### src/rtl/axi_cmd_sequencer.sv
// axi_cmd_sequencer
//   Command front-end for axi_master. Register read/write commands are queued
//   in a FIFO and issued one at a time. Each command gets exactly one response,
//   returned in command order on a valid/ready stream.
//
//   Optional feature: define CMD_SEQ_TIMEOUT_EN to abort a command that has
//   not completed after TIMEOUT_CYCLES cycles in WAIT. Default build: no
//   timeout, rsp_timeout tied low.
//
// Ports
//   M_AXI_ACLK, M_AXI_ARESET   clock, asynchronous active-high reset
//   cmd_valid/cmd_ready        command stream (cmd_ready = FIFO not full)
//   cmd_rw/cmd_addr/cmd_wdata  command fields (1 = write, 0 = read)
//   rsp_valid/rsp_ready        response stream
//   rsp_rw/rsp_data            echoed rw; read data (0 for writes/timeouts)
//   rsp_timeout                command aborted by timeout
//   addr/write_data            to axi_master, stable from issue to next pop
//   start_read/start_write     to axi_master, one-cycle pulses
//   done/read_data             from axi_master
//   busy                       command in flight or queued
//   cmd_count                  FIFO occupancy (excludes in-flight command)
module axi_cmd_sequencer #(
  parameter int unsigned ADDR_WIDTH     = 32,
  parameter int unsigned DATA_WIDTH     = 32,
  parameter int unsigned FIFO_DEPTH     = 8,
  parameter int unsigned TIMEOUT_CYCLES = 1024
) (
  input  logic                          M_AXI_ACLK,
  input  logic                          M_AXI_ARESET,
  input  logic                          cmd_valid,
  output logic                          cmd_ready,
  input  logic                          cmd_rw,
  input  logic [ADDR_WIDTH-1:0]         cmd_addr,
  input  logic [DATA_WIDTH-1:0]         cmd_wdata,
  output logic                          rsp_valid,
  input  logic                          rsp_ready,
  output logic                          rsp_rw,
  output logic [DATA_WIDTH-1:0]         rsp_data,
  output logic                          rsp_timeout,
  output logic [ADDR_WIDTH-1:0]         addr,
  output logic [DATA_WIDTH-1:0]         write_data,
  output logic                          start_read,
  output logic                          start_write,
  input  logic                          done,
  input  logic [DATA_WIDTH-1:0]         read_data,
  output logic                          busy,
  output logic [$clog2(FIFO_DEPTH):0]   cmd_count
);

  localparam int unsigned PW = $clog2(FIFO_DEPTH);
  localparam int unsigned EW = 1 + ADDR_WIDTH + DATA_WIDTH;

  if (FIFO_DEPTH < 2 || (FIFO_DEPTH & (FIFO_DEPTH - 1)) != 0 || TIMEOUT_CYCLES < 1) begin : g_bad_param
    $error("axi_cmd_sequencer: FIFO_DEPTH must be a power of 2 >= 2, TIMEOUT_CYCLES >= 1");
  end

  typedef enum logic [1:0] {
    IDLE,
    ISSUE,
    WAIT,
    RESP
  } state_t;

  state_t state;

  // ---------------------------------------------------------------------------
  // Command FIFO. Pointers carry one extra MSB so full and empty differ.
  // ---------------------------------------------------------------------------
  logic [EW-1:0]         mem [FIFO_DEPTH];
  logic [PW:0]           wr_ptr;
  logic [PW:0]           rd_ptr;
  logic                  empty;
  logic                  full;
  logic                  push;
  logic                  pop;
  logic [EW-1:0]         rd_entry;
  logic                  rd_rw;
  logic [ADDR_WIDTH-1:0] rd_addr;
  logic [DATA_WIDTH-1:0] rd_wdata;

  assign empty     = (wr_ptr == rd_ptr);
  assign full      = (wr_ptr[PW] != rd_ptr[PW]) && (wr_ptr[PW-1:0] == rd_ptr[PW-1:0]);
  assign cmd_ready = ~full;
  assign push      = cmd_valid & cmd_ready;
  assign pop       = (state == IDLE) & ~empty;
  assign cmd_count = wr_ptr - rd_ptr;
  assign busy      = (state != IDLE) | ~empty;

  assign rd_entry  = mem[rd_ptr[PW-1:0]];
  assign rd_rw     = rd_entry[EW-1];
  assign rd_addr   = rd_entry[EW-2 -: ADDR_WIDTH];
  assign rd_wdata  = rd_entry[DATA_WIDTH-1:0];

  always_ff @(posedge M_AXI_ACLK) begin
    if (push) begin
      mem[wr_ptr[PW-1:0]] <= {cmd_rw, cmd_addr, cmd_wdata};
    end
  end

  always_ff @(posedge M_AXI_ACLK or posedge M_AXI_ARESET) begin
    if (M_AXI_ARESET) begin
      wr_ptr <= '0;
      rd_ptr <= '0;
    end else begin
      if (push) wr_ptr <= wr_ptr + (PW+1)'(1);
      if (pop)  rd_ptr <= rd_ptr + (PW+1)'(1);
    end
  end

  // ---------------------------------------------------------------------------
  // Sequencer FSM
  // ---------------------------------------------------------------------------
  logic cur_rw;
  logic done_q;
  logic completion;

  // Only a rising edge of done completes a command, so a level left high by
  // axi_master cannot complete the following command as well.
  assign completion = done & ~done_q;

`ifdef CMD_SEQ_TIMEOUT_EN
  localparam int unsigned TW = $clog2(TIMEOUT_CYCLES + 1);
  logic [TW-1:0] tmo_cnt;
  logic          rsp_timeout_q;
  assign rsp_timeout = rsp_timeout_q;
`else
  assign rsp_timeout = 1'b0;
`endif

  always_ff @(posedge M_AXI_ACLK or posedge M_AXI_ARESET) begin
    if (M_AXI_ARESET) begin
      state         <= IDLE;
      cur_rw        <= 1'b0;
      done_q        <= 1'b0;
      addr          <= '0;
      write_data    <= '0;
      start_read    <= 1'b0;
      start_write   <= 1'b0;
      rsp_valid     <= 1'b0;
      rsp_rw        <= 1'b0;
      rsp_data      <= '0;
`ifdef CMD_SEQ_TIMEOUT_EN
      tmo_cnt       <= '0;
      rsp_timeout_q <= 1'b0;
`endif
    end else begin
      done_q      <= done;
      start_read  <= 1'b0;
      start_write <= 1'b0;
      case (state)
        IDLE: begin
          if (!empty) begin
            cur_rw      <= rd_rw;
            addr        <= rd_addr;
            write_data  <= rd_wdata;
            // Registered here so the pulse is high for exactly the ISSUE cycle.
            start_write <= rd_rw;
            start_read  <= ~rd_rw;
            state       <= ISSUE;
          end
        end
        ISSUE: begin
`ifdef CMD_SEQ_TIMEOUT_EN
          tmo_cnt <= '0;
`endif
          state <= WAIT;
        end
        WAIT: begin
          if (completion) begin
            rsp_valid     <= 1'b1;
            rsp_rw        <= cur_rw;
            rsp_data      <= cur_rw ? '0 : read_data;
`ifdef CMD_SEQ_TIMEOUT_EN
            rsp_timeout_q <= 1'b0;
`endif
            state         <= RESP;
          end
`ifdef CMD_SEQ_TIMEOUT_EN
          // Abort after TIMEOUT_CYCLES cycles spent in WAIT.
          else if (tmo_cnt == TW'(TIMEOUT_CYCLES - 1)) begin
            rsp_valid     <= 1'b1;
            rsp_rw        <= cur_rw;
            rsp_data      <= '0;
            rsp_timeout_q <= 1'b1;
            state         <= RESP;
          end else begin
            tmo_cnt <= tmo_cnt + TW'(1);
          end
`endif
        end
        RESP: begin
          if (rsp_ready) begin
            rsp_valid <= 1'b0;
            state     <= IDLE;
          end
        end
        default: state <= IDLE;
      endcase
    end
  end

endmodule
### config.mk
export PLATFORM = asap7
export DESIGN_NAME = axi_cmd_sequencer
export DESIGN_NICKNAME = d
export VERILOG_FILES = /design/src/rtl/axi_cmd_sequencer.sv
export SDC_FILE = /design/constraint.sdc
export NUM_CORES = 1
export LEC_CHECK = 0
export BUFFER_PORTS_ARGS = -buffer_cell BUFx2_ASAP7_75t_R
export CORE_ASPECT_RATIO = 1.2
export CORE_MARGIN = 1
export CORE_UTILIZATION = 60
export CORNER = WC
export DETAILED_ROUTE_END_ITERATION = 12
export PLACE_DENSITY = 0.83
export SLEW_MARGIN = 10
export SYNTH_ARGS = -nofsm -noshare
export SYNTH_HDL_FRONTEND = slang
export SYNTH_SLANG_ARGS = --single-unit
### constraint.sdc
# times in ps, capacitances in fF
create_clock -name M_AXI_ACLK -period 1390 [get_ports M_AXI_ACLK]
set_input_delay 208.5 -clock M_AXI_ACLK [delete_from_list [all_inputs] [get_ports M_AXI_ACLK]]
set_output_delay 208.5 -clock M_AXI_ACLK [all_outputs]
set_load 1 [all_outputs]
### asap7_excerpts/config.mk
# From asap7/config.mk (excerpt)
# The design's config.mk overrides what is set with ?=.
export DONT_USE_CELLS          = *x1p*_ASAP7* *xp*_ASAP7*
export DONT_USE_CELLS          += SDF* ICG*
export IO_PLACER_H             ?= M4
export IO_PLACER_V             ?= M5
export MIN_ROUTING_LAYER       ?= M2
export MIN_CLK_ROUTING_LAYER   ?= M4
export MAX_ROUTING_LAYER       ?= M7
### asap7_excerpts/tech.lef
# From asap7/lef/asap7_tech_1x_201209.lef (excerpt)
LAYER M2
  TYPE ROUTING ;
  DIRECTION HORIZONTAL ;
  WIDTH 0.018 ;
  PITCH 0.045 0.036 ;
END M2
LAYER M3
  TYPE ROUTING ;
  DIRECTION VERTICAL ;
  PITCH 0.036 ;
  WIDTH 0.018 ;
END M3
LAYER M4
  TYPE ROUTING ;
  DIRECTION HORIZONTAL ;
  PITCH 0.048 ;
  WIDTH 0.024 ;
END M4
LAYER M5
  TYPE ROUTING ;
  DIRECTION VERTICAL ;
  PITCH 0.048 ;
  WIDTH 0.024 ;
END M5
LAYER M6
  TYPE ROUTING ;
  DIRECTION HORIZONTAL ;
  PITCH 0.064 ;
  WIDTH 0.032 ;
END M6
LAYER M7
  TYPE ROUTING ;
  DIRECTION VERTICAL ;
  PITCH 0.064 ;
  WIDTH 0.032 ;
  TYPE ROUTING ;
  DIRECTION VERTICAL ;
END M7
# From asap7/lef/asap7sc7p5t_28_R_1x_220121a.lef (excerpt)
SITE asap7sc7p5t
  CLASS CORE ;
  SIZE 0.054 BY 0.270 ;
END asap7sc7p5t
### asap7_excerpts/setRC.tcl
# From asap7/setRC.tcl (excerpt)
# kohm/um and fF/um, for estimates until the routed wires are extracted.
set_layer_rc -layer M2 -resistance 4.62311E-02 -capacitance 1.84542E-01
set_layer_rc -layer M3 -resistance 3.63251E-02 -capacitance 1.53955E-01
set_layer_rc -layer M4 -resistance 2.03083E-02 -capacitance 1.89434E-01
set_layer_rc -layer M5 -resistance 1.93005E-02 -capacitance 1.71593E-01
set_layer_rc -layer M6 -resistance 1.18619E-02 -capacitance 1.76146E-01
set_layer_rc -layer M7 -resistance 1.25311E-02 -capacitance 1.47030E-01
set_wire_rc -signal -resistance 3.23151E-02 -capacitance 1.73323E-01
set_wire_rc -clock -resistance 5.13971E-02 -capacitance 1.44549E-01
### asap7_excerpts/cells.lib
/* Parts of the Liberty data used for synthesis and timing (excerpt, values as in the source).
   Cells: for some kinds of gate, the type with the most instances after synthesis of run 1. It also
   covers part of the worst setup path after layout of run 1. Delay tables are given for some arcs
   of that path, cut to the rows and columns near its slews and loads. Where several tables fit an
   arc's edges, the slowest sets its delay; tables that set no delay on this path are left out.
   Further tables are examples, with their first few index points only. Units and nominal
   conditions, the same in each file, are given once. Other cells, attributes and tables are
   omitted. */
/* asap7/lib/NLDM/asap7sc7p5t_AO_RVT_SS_nldm_211120.lib.gz */
library (asap7sc7p5t_AO_RVT_SS_nldm_211120) {
  delay_model : table_lookup;
  capacitive_load_unit (1,ff);
  leakage_power_unit : "1pW";
  time_unit : "1ps";
  voltage_unit : "1V";
  nom_temperature : 100;
  nom_voltage : 0.63;
  operating_conditions (PVT_0P63V_100C) {
    process : 1;
    temperature : 100;
    voltage : 0.63;
  }
  power_lut_template (power_template_7x7_x1) {
    variable_1 : input_transition_time;
    variable_2 : total_output_net_capacitance;
  }
  cell (AOI21x1_ASAP7_75t_R) {
    area : 0.11664;
    leakage_power () {
      value : 1808.77;
    }
    pin (Y) {
      direction : output;
      function : "(!A1 * !B) + (!A2 * !B)";
      max_capacitance : 23.04;
      internal_power () {
        related_pin : "B";
        when : "(!A1 * !A2)";
        rise_power (power_template_7x7_x1) {
          index_1 ("5, 10");
          index_2 ("0.36, 0.72, 1.44");
          values ( \
            "0.200652, 0.203109, 0.205499", \
            "0.197194, 0.198497, 0.201879" \
          );
        }
      }
    }
    pin (A1) {
      direction : input;
      capacitance : 1.02945;
      rise_capacitance : 1.02081;
      fall_capacitance : 1.02945;
    }
    pin (A2) {
      direction : input;
      capacitance : 0.885352;
      rise_capacitance : 0.885352;
      fall_capacitance : 0.883103;
    }
    pin (B) {
      direction : input;
      capacitance : 1.06635;
      rise_capacitance : 1.06635;
      fall_capacitance : 1.06424;
    }
  }
}
/* asap7/lib/NLDM/asap7sc7p5t_INVBUF_RVT_SS_nldm_220122.lib.gz */
library (asap7sc7p5t_INVBUF_RVT_SS_nldm_211120) {
  lu_table_template (delay_template_7x7_x1) {
    variable_1 : input_net_transition;
    variable_2 : total_output_net_capacitance;
  }
  cell (BUFx2_ASAP7_75t_R) {
    area : 0.0729;
    leakage_power () {
      value : 1885.9;
    }
    pin (Y) {
      direction : output;
      function : "A";
      max_capacitance : 92.16;
    }
    pin (A) {
      direction : input;
      capacitance : 0.5065;
      rise_capacitance : 0.5065;
      fall_capacitance : 0.506375;
    }
  }
  cell (BUFx5_ASAP7_75t_R) {
    area : 0.11664;
    pin (Y) {
      direction : output;
      function : "A";
      max_capacitance : 184.32;
      timing () {
        related_pin : "A";
        timing_sense : positive_unate;
        timing_type : combinational;
        cell_fall (delay_template_7x7_x1) {
          index_1 ("80, 160");
          index_2 ("23.04, 46.08, 92.16");
          values ( \
            "83.3676, 106.416, 151.456", \
            "102.934, 126.181, 170.919" \
          );
        }
      }
    }
    pin (A) {
      direction : input;
      capacitance : 0.587514;
      rise_capacitance : 0.58747;
      fall_capacitance : 0.587514;
    }
  }
}
/* asap7/lib/NLDM/asap7sc7p5t_SEQ_RVT_SS_nldm_220123.lib */
library (asap7sc7p5t_SEQ_RVT_SS_nldm_220123) {
  lu_table_template (delay_template_7x7) {
    variable_1 : input_net_transition;
    variable_2 : total_output_net_capacitance;
  }
  power_lut_template (passive_power_template_7x1) {
    variable_1 : input_transition_time;
  }
  cell (DFFASRHQNx1_ASAP7_75t_R) {
    area : 0.37908;
    pin (QN) {
      direction : output;
      function : "IQN";
      max_capacitance : 46.08;
      timing () {
        related_pin : "CLK";
        timing_sense : non_unate;
        timing_type : rising_edge;
        cell_fall (delay_template_7x7) {
          index_1 ("10, 20, 40, 80");
          index_2 ("5.76, 11.52");
          values ( \
            "126.286, 158.988", \
            "129.978, 162.66", \
            "136.878, 169.595", \
            "147.952, 180.674" \
          );
        }
      }
    }
    pin (CLK) {
      direction : input;
      capacitance : 0.433982;
      rise_capacitance : 0.433982;
      fall_capacitance : 0.433396;
    }
    pin (D) {
      direction : input;
      capacitance : 0.527811;
      rise_capacitance : 0.527811;
      fall_capacitance : 0.521693;
    }
    pin (RESETN) {
      direction : input;
      capacitance : 0.704025;
      rise_capacitance : 0.704025;
      fall_capacitance : 0.701066;
    }
    pin (SETN) {
      direction : input;
      capacitance : 1.02641;
      rise_capacitance : 1.02641;
      fall_capacitance : 1.0259;
    }
    ff (IQN,IQNN) {
      clear : "!SETN";
      clocked_on : "CLK";
      next_state : "!D";
      preset : "!RESETN";
    }
  }
  cell (DFFHQNx1_ASAP7_75t_R) {
    area : 0.2916;
    leakage_power () {
      value : 3148.24;
    }
    pin (QN) {
      direction : output;
      function : "IQN";
      max_capacitance : 46.08;
    }
    pin (CLK) {
      direction : input;
      capacitance : 0.446638;
      rise_capacitance : 0.446567;
      fall_capacitance : 0.446638;
      internal_power () {
        when : "(!D * !QN)";
        fall_power (passive_power_template_7x1) {
          index_1 ("5, 10");
          values ( \
            "0.451302, 0.449199" \
          );
        }
      }
    }
    pin (D) {
      direction : input;
      capacitance : 0.524726;
      rise_capacitance : 0.524726;
      fall_capacitance : 0.518657;
    }
    ff (IQN,IQNN) {
      clocked_on : "CLK";
      next_state : "!D";
    }
  }
}
/* asap7/lib/NLDM/asap7sc7p5t_SIMPLE_RVT_SS_nldm_211120.lib.gz */
library (asap7sc7p5t_SIMPLE_RVT_SS_nldm_211120) {
  lu_table_template (delay_template_7x7_x1) {
    variable_1 : input_net_transition;
    variable_2 : total_output_net_capacitance;
  }
  cell (NAND2x1_ASAP7_75t_R) {
    area : 0.08748;
    leakage_power () {
      value : 1019.9;
    }
    pin (Y) {
      direction : output;
      function : "(!A) + (!B)";
      max_capacitance : 46.08;
    }
    pin (A) {
      direction : input;
      capacitance : 0.924899;
      rise_capacitance : 0.924899;
      fall_capacitance : 0.89242;
    }
    pin (B) {
      direction : input;
      capacitance : 0.924444;
      rise_capacitance : 0.924352;
      fall_capacitance : 0.924444;
    }
  }
  cell (OR4x2_ASAP7_75t_R) {
    area : 0.11664;
    pin (Y) {
      direction : output;
      function : "(A) + (B) + (C) + (D)";
      max_capacitance : 92.16;
      timing () {
        related_pin : "B";
        timing_sense : positive_unate;
        timing_type : combinational;
        cell_fall (delay_template_7x7_x1) {
          index_1 ("10, 20, 40");
          index_2 ("23.04, 46.08, 92.16");
          values ( \
            "136.383, 193.705, 305.802", \
            "138.215, 195.582, 307.634", \
            "142.176, 199.516, 311.579" \
          );
        }
      }
    }
    pin (A) {
      direction : input;
      capacitance : 0.552405;
      rise_capacitance : 0.552405;
      fall_capacitance : 0.549539;
    }
    pin (B) {
      direction : input;
      capacitance : 0.507768;
      rise_capacitance : 0.502004;
      fall_capacitance : 0.507768;
    }
    pin (C) {
      direction : input;
      capacitance : 0.505396;
      rise_capacitance : 0.498599;
      fall_capacitance : 0.505396;
    }
    pin (D) {
      direction : input;
      capacitance : 0.523285;
      rise_capacitance : 0.51394;
      fall_capacitance : 0.523285;
    }
  }
  cell (XOR2x2_ASAP7_75t_R) {
    area : 0.16038;
    pin (Y) {
      direction : output;
      function : "(A * !B) + (!A * B)";
      max_capacitance : 92.16;
      timing () {
        related_pin : "B";
        timing_sense : positive_unate;
        timing_type : combinational;
        when : "!A";
        cell_fall (delay_template_7x7_x1) {
          index_1 ("40, 80, 160, 320");
          index_2 ("1.44, 2.88");
          values ( \
            "48.8182, 54.4002", \
            "57.4808, 63.1645", \
            "69.8479, 75.9453", \
            "86.9655, 93.6107" \
          );
        }
      }
    }
    pin (A) {
      direction : input;
      capacitance : 0.847255;
      rise_capacitance : 0.783507;
      fall_capacitance : 0.847255;
    }
    pin (B) {
      direction : input;
      capacitance : 0.901156;
      rise_capacitance : 0.901156;
      fall_capacitance : 0.893152;
    }
  }
}
# [After elaboration in Yosys (flattened, before gate mapping)]
# Memories as Yosys holds them, arrays and structs flattened.
# Index checks and enable logic that the tools add are counted.
[op_classes] addsub=3 n_mul=0 n_div=0 order_cmp=0 n_eq_ne=9 shifts=0 n_mux=14 bitwise_logic=8 n_reduce_logical=8
[op_table] op="$mux W32" count=1
[op_table] op="$add A4 B1 Y4 const B" count=2
[op_table] op="$mux W1" count=8
[op_table] op="$pmux W2 S4" count=1
[op_table] op="$mux W2" count=3
[op_table] op="$ne A2 B2 Y1 const B" count=3
[op_table] op="$reduce_and A3 Y1" count=2
[op_table] op="$eq A2 B2 Y1 const B" count=2
[op_table] op="$eq A4 B4 Y1" count=1
[op_table] op="$not A1 Y1" count=4
[op_table] op="$reduce_and A2 Y1" count=2
[op_table] op="$reduce_bool A2 Y1" count=2
[op_table] op="$sub A4 B4 Y4" count=1
[op_table] op="$and A1 B1 Y1" count=3
[op_table] op="$eq A3 B3 Y1" count=1
[op_table] op="$eq A2 B1 Y1 const B" count=1
[op_table] op="$logic_not A2 Y1" count=1
[op_table] op="$pmux W1 S2" count=1
[op_table] op="$logic_and A1 B1 Y1" count=1
[op_table] op="$ne A1 B1 Y1" count=1
[op_table] op="$or A1 B1 Y1" count=1
[word_totals] ff_bits=112 latch_bits=0 ramBits=520 mem_bits_ro=0 inputBits=102 out_inout_bits=107 elab_cells=55 memories=1
[mem_list] name="mem" words=8 word_bits=65 rd=1 rd_clocked_by_memory_dff=0 write_ports=1 line_no="69" rtl="logic [EW-1:0] mem [FIFO_DEPTH];"

# [Logic depth before layout (Yosys ltp)]
# Gate-level depths: netlist of run 1.
[depth] word_depth=6 depth_mapped=9 depth_no_buf=6

# [Worst setup path before layout of run 1]
# Ideal clock, no wire load.
[synth_timing] path_type="reg-to-output" from="reg rd_ptr[0]" to="out cmd_count[3]" arrival_time_ps=447.2 required_time_ps=1181.5 setup_slack_ps=734.3 path_stages_with_launch=10 n_path_buf=3 cell_sequence="DFFASRHQNx1 BUFx4f INVx1 BUFx2 BUFx2 AND2x2 FAx1 INVx1 FAx1 XNOR2x2"
[synth_via] elab_chain_len=1
[synth_rtl] item="from (decl)" line_no="71" rtl="logic [PW:0] rd_ptr;"
[synth_rtl] item="from (signal assigned)" line_no="106" rtl="if (pop) rd_ptr <= rd_ptr + (PW+1)'(1);"
[synth_rtl] item="$sub A4 B4 Y4" line_no="86" rtl="assign cmd_count = wr_ptr - rd_ptr;"
[synth_rtl] item="to (decl)" line_no="47" rtl="output logic [$clog2(FIFO_DEPTH):0] cmd_count"
# Every way passes these cells.

# [Worst setup path in the final report of run 1]
[layout_timing] from="reg wr_ptr[1]" to="out cmd_ready"
[layout_via] elab_chain_len=3
[layout_rtl] item="from (decl)" line_no="70" rtl="logic [PW:0] wr_ptr;"
[layout_rtl] item="from (signal assigned)" line_no="105" rtl="if (push) wr_ptr <= wr_ptr + (PW+1)'(1);"
[layout_rtl] item="$eq A3 B3 Y1" line_no="82" rtl="assign full = (wr_ptr[PW] != rd_ptr[PW]) && (wr_ptr[PW-1:0] == rd_ptr[PW-1:0]);"
[layout_rtl] item="$logic_and A1 B1 Y1" line_no="82"
[layout_rtl] item="$not A1 Y1" line_no="83" rtl="assign cmd_ready = ~full;"
[layout_rtl] item="to (decl)" line_no="31" rtl="output logic cmd_ready,"
# Every way passes these cells.

# [Use of the excerpt's cells after synthesis of run 1]
[synth_cell_usage] cell="NAND2x1" count=525 total_area_um2=45.927
[synth_cell_usage] cell="AOI21x1" count=521 total_area_um2=60.769
[synth_cell_usage] cell="DFFHQNx1" count=520 total_area_um2=151.632
[synth_cell_usage] cell="BUFx2" count=182 total_area_um2=13.268
[synth_cell_usage] cell="DFFASRHQNx1" count=112 total_area_um2=42.457
[synth_cell_usage] cell="XOR2x2" count=4 total_area_um2=0.642
[synth_cell_usage] cell="other types (25)" count=1123 total_area_um2=119.352
[synth_cell_usage] cell="all cells" count=2987 total_area_um2=434.047

# [Cell delays on the worst setup path of the routed design of run 1]
# With extracted wires. A load is pins plus wire; the timer also models wire resistance, so a delay can differ from the table's value at that load.
[layout_path_start] path_type="reg-to-output" launch_clock_arrival_ps=131.0
[layout_path_arcs] cell="DFFASRHQNx1" pins="CLK to QN" edge_in_out="rise to fall" input_wire_delay_ps=0.0 input_transition_ps=24.1 output_load_fF=8.31 arc_delay_ps=145.4 t_out_ps=276.3
[layout_path_arcs] cell="XOR2x2" pins="B to Y" edge_in_out="fall to fall" input_wire_delay_ps=0.8 input_transition_ps=115.5 output_load_fF=1.47 arc_delay_ps=63.1 t_out_ps=340.2
[layout_path_arcs] cell="OR4x2" pins="B to Y" edge_in_out="fall to fall" input_wire_delay_ps=0.2 input_transition_ps=21.2 output_load_fF=23.14 arc_delay_ps=135.2 t_out_ps=475.6
[layout_path_arcs] cell="BUFx5" pins="A to Y" edge_in_out="fall to fall" input_wire_delay_ps=2.9 input_transition_ps=144.2 output_load_fF=67.88 arc_delay_ps=121.8 t_out_ps=600.3
[layout_path_arcs] cell="BUFx2" pins="A to Y" edge_in_out="fall to fall" input_wire_delay_ps=29.4 input_transition_ps=191.3 output_load_fF=2.22 arc_delay_ps=72.1 t_out_ps=701.8
[layout_path_end] arrival_time_ps=702.3 required_time_ps=1181.5 setup_slack_ps=479.2

==> results of run 1 <==
[where the power goes]
group | leakage [nW] | switching [mW] | total [mW] | internal [mW]
clock | 321 | 0.149 | 0.319 | 0.170
sequential | 1860 | 0.175 | 1.00 | 0.826
combinational | 2320 | 0.587 | 1.14 | 0.554
[logic make-up after synthesis]
logic type | Yosys count
AND/OR/NAND/NOR | 595
adder cells (fa/ha/maj) | 2
other | 2
AO/OA/AOI/OAI | 1337
flip-flops | 632
XOR/XNOR | 13
buffers and inverters | 406
[registers in the layout, summed over array words and instances (netlist names)]
signal	flops
mem	520
addr	32
rsp_data	32
write_data	32
rd_ptr	4
wr_ptr	4
state	2
cur_rw	1
done_q	1
rsp_rw	1
rsp_valid	1
start_read	1
start_write	1
[per-layer routing]
layer	share of wire	wire length (microns)
M7	0	0
M6	0	0
M5	0.027	265
M4	0.13	1250
M3	0.53	5170
M2	0.32	3140
[stage by stage]
step                area, sq um  worst slack, ps  hold slack, ps  std cells  power (mW)
floorplan                   439              653             102       3098        2.02
global placement            439              545             102       3275        2.12
detailed placement          439              533             103       3275        2.15
CTS                         454              489            73.8       3337        2.46
global route                455              468            71.3       3339        2.54
finish                      455              479            80.1       3339        2.47
[how the worst max path moves through the flow]
stage                     slack, ps    startpoint  depth (start not counted)         end
after floorplan                 653  M_AXI_ARESET                          1     addr[0]
after global placement          545     wr_ptr[1]                          6  mem[4][18]
after detailed placement        533     wr_ptr[1]                          6  mem[4][23]
after CTS                       489     wr_ptr[1]                          4   cmd_ready
after global routing            468     wr_ptr[1]                          4   cmd_ready
final                           479     wr_ptr[1]                          4   cmd_ready
[cell usage in the layout (no fill, tap or decap), types with 10 or more instances in the layout]
cell and n:
AND2x2 14, AND3x1 37, AO21x1 248, AO21x2 370
AO33x2 130, AOI21x1 521, BUFx16f 32, BUFx2 222
BUFx3 10, BUFx5 15, BUFx6f 10, DFFASRHQNx1 112
DFFHQNx1 520, INVx1 109, NAND2x1 525, OA31x2 65
TIEHIx1 112
[worst max-delay path: cells and delay by family, from the launching register on]
kind | cells | cell delay (ps)
DFF | 1 | 145
xor gates and xnor gates | 1 | 63
buffers and inverters | 2 | 194
and+or+nand+nor | 1 | 135
[area by class of cell]
cell class                      instances  area, sq um  area share
Inverter                              111         4.94      0.0109
Sequential cell                       632          194       0.427
Clock inverter                         13         1.34     0.00295
Tie cell                              113         4.94      0.0109
Clock buffer                           49         14.0      0.0308
Timing Repair Buffer                  258         20.5      0.0451
Tap cell                              216         6.30      0.0139
Multi-Input combinational cell       1947          209       0.459
==> out/results.ini, run 1 <==
[outcome]
status = complete, no violations

[synth]
synth-compound-area-share = 0.354
synth_commonest_cells = 525 x NAND2x1, 521 x AOI21x1, 520 x DFFHQNx1
ys_ff_latch = 632
synth_top_area_cell = DFFHQNx1
yosysMostFrequentCell = NAND2x1
synth_seq_area_share = 0.447
synth_top_area_frac = 0.349
synth-xor-area-share = 0.00480
synth_area_leaders = DFFHQNx1 35%, AOI21x1 14%, NAND2x1 11%
synth_cell_types = 31
synth_area_sq_um = 434
synth_cells = 2987
yosys.area_share.simple = 0.121
synthAdderAreaFrac = 0.000941
synth_comb_area_leader = compound AO/OA/AOI/OAI gates
syn_area_per_cell_sq_um = 0.145
yosysWarningCount = 1
synth_async_sr_flop_share = 0.177
ys_dominant_reg_cell = DFFHQNx1

[timing]
tightestPinTransition_ps = 306
setup_violations = 0
slew_headroom = 0.0439
skew_ps = 12.5
finalHoldViolations = 0
max_clock_freq_ghz = 1.10
timing.final.crit_share = 0.655
fin_setup_tns_ps = 0
period_needed_ps = 911
rsz0062_at_grt = no
drv_slew = 0

[final_layout]
fillers = 3353
area_delta_synth_final_pct = 4.75
nNetsFinal = 3201
fin_util = 0.636
layout-drive-gt1-share = 0.295
antennaDiodeCount = 0

[placement]
port_buffers = 207
place.detailed.hpwl_mm = 5.81
gp_congestion = 0.572

[routing]
via_per_inst = 8.81
drt_iter0_drc = 865
final_antenna_net_count = 0
num_vias = 29400
dr.pass1.iters = 4
remaining_drc_errors = 0
totalWireLength_mm = 9.83
post_drt_wl_per_cell_microns = 2.94

[clock_network]
cts_buffer_depth = 3
cts_buffers = 34
cts.sink_count = 632
clk_pin_slew_ps = 24
cts_setup_buffers = 0
cts_resized = 0
clk_latency_ps = 135
htree_levels = 2
clockRootBuffer = BUFx8
tritoncts = built
cts_hold_buf = 0

[grt]
grt_pass1_vias = 26900
grt_use_total = 0.138
grt_busiest_layer = M2
grtUsagem2 = 0.313
m4_usage = 0.0260
grt_max_degree = 78
grt_first_pass_wirelength_mm = 14.9
grt_use_m3 = 0.305
overflow = 0

[worst_hold_path]
hold_depth = 1
min_path_type = in -> reg
hp-start = done
hold_end = done_q

[pwr]
peakVddDrop_mv = 2.07
p_leak_nw = 4510
power_density_mw_per_mm2 = 5420

[floorplan]
core_sq_um = 715
rows = 108
dieArea_sq_um = 835
initial_utilization = 0.607
die_x_microns = 26.6
die_y_microns = 31.5
io_pins = 209

[critical_path]
rrSetupSlack_ps = 527
reg2regPathDepth = 6
crit_chain = XOR2x2 > OR4x2 > BUFx5 > BUFx2
critical-path-slowest-cell = DFFASRHQNx1
reg2reg_to = mem[5][14]
start_kind = register
worstSetupEndpointType = output pin
worst_path_largest_cell_delay_ps = 145
crit_type = reg -> out
r2r_start = wr_ptr[1]
cp.required_ps = 1182
crit_fanout = 59
cp.arrival_ps = 702

[run]
max_cap_violations = 0

Note: power is estimated with default switching activity, not from simulation.
==> run 2: changes to the inputs <==
==> constraint.sdc (replaced) <==
# times in ps, capacitances in fF
create_clock -name M_AXI_ACLK -period 890 [get_ports M_AXI_ACLK]
set_input_delay 133.5 -clock M_AXI_ACLK [delete_from_list [all_inputs] [get_ports M_AXI_ACLK]]
set_output_delay 133.5 -clock M_AXI_ACLK [all_outputs]
set_load 1 [all_outputs]
==> out/results.ini, run 2 (synthesized netlist as in run 1, its figures left out) <==
[critical_path]
crit_type = reg -> reg
worstSetupEndpointType = register
cp.arrival_ps = 917  ; +214 ps
crit_fanout = 71  ; +20%
start_kind = register
cp.required_ps = 1010  ; -171 ps

[clock_network]
tritoncts = built
clockRootBuffer = BUFx8
cts_resized = 0  ; unchanged
cts.sink_count = 632  ; unchanged
clk_latency_ps = 133  ; -2 ps
cts_setup_buffers = 0  ; unchanged
htree_levels = 2  ; unchanged
cts_buffer_depth = 3  ; unchanged
cts_buffers = 35  ; +2.9%
clk_pin_slew_ps = 23  ; about the same

[pwr]
power_density_mw_per_mm2 = 8410  ; +55%
peakVddDrop_mv = 6.45  ; +210%
p_leak_nw = 4520  ; +0.14%

[grt]
grt_pass1_vias = 27200  ; +0.98%
grtUsagem2 = 0.320  ; +0.00738
overflow = 0  ; unchanged
grt_use_m3 = 0.311  ; +0.00558
m4_usage = 0.0316  ; +0.00560
grt_busiest_layer = M2
grt_first_pass_wirelength_mm = 15.2  ; +2.0%
grt_use_total = 0.143  ; +0.00435
grt_max_degree = 81  ; +3.8%

[timing]
rsz0062_at_grt = no
skew_ps = 12.3  ; -0.151 ps
tightestPinTransition_ps = 318  ; +11.6 ps
layout_setup_ws_ps = 93.4  ; -386 ps
fin_setup_tns_ps = 0  ; unchanged
slew_headroom = 0.00772  ; -0.0361
period_needed_ps = 797
timing.final.crit_share = 0.895
drv_slew = 0  ; unchanged
max_clock_freq_ghz = 1.26
setup_violations = 0  ; unchanged
hold_slack_ps = 30.8  ; -49.3 ps
finalHoldViolations = 0  ; unchanged

[floorplan]
io_pins = 209  ; unchanged
initial_utilization = 0.607  ; unchanged
die_x_microns = 26.6  ; unchanged
core_sq_um = 715  ; unchanged
dieArea_sq_um = 835  ; unchanged
die_y_microns = 31.5  ; unchanged
rows = 108  ; unchanged

[final_layout]
area_delta_synth_final_pct = 4.77  ; about the same
mostFrequentLayoutCells = 525 x NAND2x1, 521 x AOI21x1, 520 x DFFHQNx1
largest_reg_flops = 520  ; unchanged
layout-drive-gt1-share = 0.296  ; +0.00113
antennaDiodeCount = 0  ; unchanged
nNetsFinal = 3206  ; +0.16%
final_common_cell = NAND2x1
fillers = 3411  ; +1.7%
fin_util = 0.636  ; about the same

[routing]
via_per_inst = 8.88  ; +0.86%
remaining_drc_errors = 0  ; unchanged
num_vias = 29700  ; +1.0%
post_drt_wl_per_cell_microns = 3.04  ; +3.1%
dr.pass1.iters = 5  ; +1
drt_iter0_drc = 782  ; -9.6%
totalWireLength_mm = 10.2  ; +3.3%
final_antenna_net_count = 0  ; unchanged

[run]
max_cap_violations = 0  ; unchanged

[worst_hold_path]
min_path_type = in -> reg

[outcome]
status = complete, no violations

[placement]
pre_cts_ws_ps = 155  ; -378 ps
gp_congestion = 0.561  ; -1.9%
port_buffers = 207  ; unchanged
place.detailed.hpwl_mm = 5.64  ; -3.1%

[run 2: worst max-delay path, cell delays in order, from the launching register on]
cell	delay, ps
DFFASRHQNx1	145
XOR2x2	76
OR4x2	89
BUFx6f	124
BUFx5	172
AOI21x1	45
AO21x2	48
[run 2: stage by stage]
step                total power, mW  std cells  area (sq um)
global route                   3.93       3344           455
detailed placement             3.36       3280           441
CTS                            3.81       3344           455
finish                         3.82       3344           455
floorplan                      3.14       3098           439
global placement               3.32       3278           440
[run 2: layer usage]
metal | vias up | routed length [microns]
M7 | - | 0
M6 | 2 | 0
M5 | 4 | 325
M4 | 280 | 1410
M3 | 2352 | 5260
M2 | 16500 | 3160
M1 | 10500 | -
[run 2: final cells by class]
class | count | area (sq um) | area share
multi-input cells | 1947 | 209 | 0.459
tie cells | 113 | 4.94 | 0.0109
clock buffers | 54 | 13.2 | 0.0290
flip-flops and latches | 632 | 194 | 0.427
inverters | 111 | 4.94 | 0.0109
repair buffers | 262 | 21.8 | 0.0478
clock inverters | 9 | 0.962 | 0.00212
well taps | 216 | 6.30 | 0.0139
[run 2: final timing paths]
check | slack, ps | endpoint | from | depth (start not counted)
worst min register to register | 103 | rsp_data[17] | rsp_data[17] | 2
worst max-delay path | 93 | mem[1][54] | wr_ptr[1] | 6
worst min-delay path | 31 | done_q | done | 2
max in group asynchronous | 600 | write_data[11] | M_AXI_ARESET | 5
worst max register to register | 93 | mem[1][54] | wr_ptr[1] | 6
min in group asynchronous | 35 | addr[5] | M_AXI_ARESET | 2
[run 2: where the power goes]
| group | total (mW) | internal, mW | switching (mW) | leakage [nW] |
|---|---|---|---|---|
| combinational | 1.79 | 0.870 | 0.919 | 2360 |
| sequential | 1.56 | 1.29 | 0.272 | 1860 |
| clock | 0.469 | 0.243 | 0.225 | 290 |
[run 2: repair_timing]
| item | in CTS | in global routing |
|---|---|---|
| hold buffers | 1 | 0 |
| endpoints found under the setup margin | 0 | 0 |
| endpoints found under the hold margin | 1 | 0 |
==> run 3: changes to the inputs <==
--- a/config.mk
+++ b/config.mk
@@ -6,12 +6,15 @@
 export NUM_CORES = 1
 export LEC_CHECK = 0
 export BUFFER_PORTS_ARGS = -buffer_cell BUFx2_ASAP7_75t_R
+export CELL_PAD_IN_SITES_DETAIL_PLACEMENT = 0
+export CELL_PAD_IN_SITES_GLOBAL_PLACEMENT = 1
 export CORE_ASPECT_RATIO = 1.2
 export CORE_MARGIN = 1
-export CORE_UTILIZATION = 60
+export CORE_UTILIZATION = 50
 export CORNER = WC
 export DETAILED_ROUTE_END_ITERATION = 12
-export PLACE_DENSITY = 0.83
+export PLACE_DENSITY = 0.84
+export SKIP_LAST_GASP = 1
 export SLEW_MARGIN = 10
 export SYNTH_ARGS = -nofsm -noshare
 export SYNTH_HDL_FRONTEND = slang
==> out/results.ini, run 3 (synthesized netlist as in run 1, its figures left out) <==
[outcome]
status = complete, no violations

[timing]
finalHoldViolations = 0  ; unchanged
max_clock_freq_ghz = 1.28  ; +2.3%
skew_ps = 13.8  ; +1.49 ps
tightestPinTransition_ps = 285  ; -32.1 ps
layout_setup_ws_ps = 111  ; +17.9 ps
fin_setup_tns_ps = 0  ; unchanged
setup_violations = 0  ; unchanged
slew_headroom = 0.108  ; +0.100
period_needed_ps = 779  ; -17.9 ps
timing.final.crit_share = 0.875  ; -0.0201
drv_slew = 0  ; unchanged
rsz0062_at_grt = no

[floorplan]
die_x_microns = 28.9  ; +8.8%
die_y_microns = 34.3  ; +8.9%
io_pins = 209  ; unchanged
initial_utilization = 0.503  ; -0.104
rows = 119  ; +10%
dieArea_sq_um = 990  ; +19%
core_sq_um = 862  ; +21%

[placement]
port_buffers = 207  ; unchanged
pre_cts_ws_ps = 153  ; -2.15 ps
place.detailed.hpwl_mm = 5.90  ; +4.6%
gp_congestion = 0.558  ; -0.54%

[critical_path]
crit_type = reg -> out
crit_fanout = 43  ; -39%
worstSetupEndpointType = output pin
critical-path-slowest-cell = DFFASRHQNx1
cp.required_ps = 757  ; -254 ps
crit_chain = INVx4 > AND2x2 > FAx1 > INVx1 > FAx1 > BUFx2
rrSetupSlack_ps = 119  ; +25 ps
cp.arrival_ps = 645  ; -272 ps
worst_path_largest_cell_delay_ps = 129  ; -43 ps
crit_top_cell = FAx1
start_kind = register
crit_family = buffers and inverters
crit_buf_inv = 3  ; +1

[final_layout]
nNetsFinal = 3219  ; +0.41%
fillers = 4249  ; +25%
mostFrequentLayoutCells = 525 x NAND2x1, 521 x AOI21x1, 520 x DFFHQNx1
final_common_cell = NAND2x1
area_delta_synth_final_pct = 5.79
layout-drive-gt1-share = 0.299  ; +0.00314
antennaDiodeCount = 0  ; unchanged
fin_util = 0.533  ; -0.104
largest_reg_flops = 520  ; unchanged

[clock_network]
tritoncts = built
clk_latency_ps = 137  ; +4 ps
clockRootBuffer = BUFx8
cts.sink_count = 632  ; unchanged
cts_hold_buf = 1  ; unchanged
cts_buffer_depth = 3  ; unchanged
htree_levels = 2  ; unchanged
clk_pin_slew_ps = 24  ; about the same
cts_buffers = 36  ; +2.9%
cts_resized = 0  ; unchanged
cts_setup_buffers = 0  ; unchanged

[routing]
via_per_inst = 8.63  ; -2.9%
dr.pass1.iters = 4  ; -1
num_vias = 29700  ; -0.088%
totalWireLength_mm = 10.6  ; +4.5%
remaining_drc_errors = 0  ; unchanged
wl_m3_mm = 5.40  ; +2.7%
m2_length_mm = 3.73  ; +18%
drt_iter0_drc = 746  ; -4.6%
top_layer_used = M5
post_drt_wl_per_cell_microns = 3.09  ; +1.6%
final_antenna_net_count = 0  ; unchanged
wl_m4_mm = 1.21  ; -14%

[grt]
overflow = 0  ; unchanged
grt_pass1_vias = 27000  ; -0.63%
grt_first_pass_wirelength_mm = 15.7  ; +3.3%
grt_max_degree = 75  ; -7.4%
grt_use_total = 0.125  ; -0.0173

[pwr]
peakVddDrop_mv = 3.43  ; -47%
total_power_mw = 3.86  ; +0.82%
p_leak_nw = 4560  ; +1.0%
power_density_mw_per_mm2 = 8400  ; -0.16%

[worst_hold_path]
min_path_type = in -> reg

[run]
max_cap_violations = 0  ; unchanged

## run 3: worst paths after layout
kind	endpoint	start	cells after the start
setup / recovery	cmd_count[2]	rd_ptr[0]	6
hold / removal	done_q	done	2
setup reg to reg	addr[5]	rd_ptr[0]	6
hold reg to reg	rsp_data[12]	rsp_data[12]	2
max in group asynchronous	write_data[11]	M_AXI_ARESET	5
min in group asynchronous	rsp_data[22]	M_AXI_ARESET	3
## run 3: metal layers
metal,vias up,track usage
M6,0,0
M5,0,0.0222
M7,-,0
M3,2040,0.267
M2,16900,0.293
M1,10600,-
M4,209,0.0267
## run 3: final cells by class
| type | instances | area, sq um | area share |
|---|---|---|---|
| Multi-Input combinational cell | 1947 | 209 | 0.454 |
| Sequential cell | 632 | 194 | 0.423 |
| Timing Repair Buffer | 274 | 22.7 | 0.0495 |
| Clock buffer | 61 | 14.8 | 0.0323 |
| Tap cell | 298 | 8.69 | 0.0189 |
| Inverter | 111 | 4.94 | 0.0108 |
| Tie cell | 113 | 4.94 | 0.0108 |
| Clock inverter | 4 | 0.423 | 0.000921 |
## run 3: report_power, final
part | switching [mW] | total (mW) | internal, mW
logic | 0.918 | 1.79 | 0.873
clock network | 0.230 | 0.500 | 0.271
registers | 0.270 | 1.56 | 1.29
total | 1.42 | 3.86 | 2.43
## run 3: per-stage QoR
| stage | hold WS (ps) | area (sq um) | instances |
|---|---|---|---|
| detailed placement | 102 | 443 | 3369 |
| global placement | 102 | 443 | 3369 |
| floorplan | 102 | 439 | 3098 |
| CTS | 23.7 | 458 | 3435 |
| global route | 21.7 | 459 | 3440 |
| finish | 30.7 | 459 | 3440 |
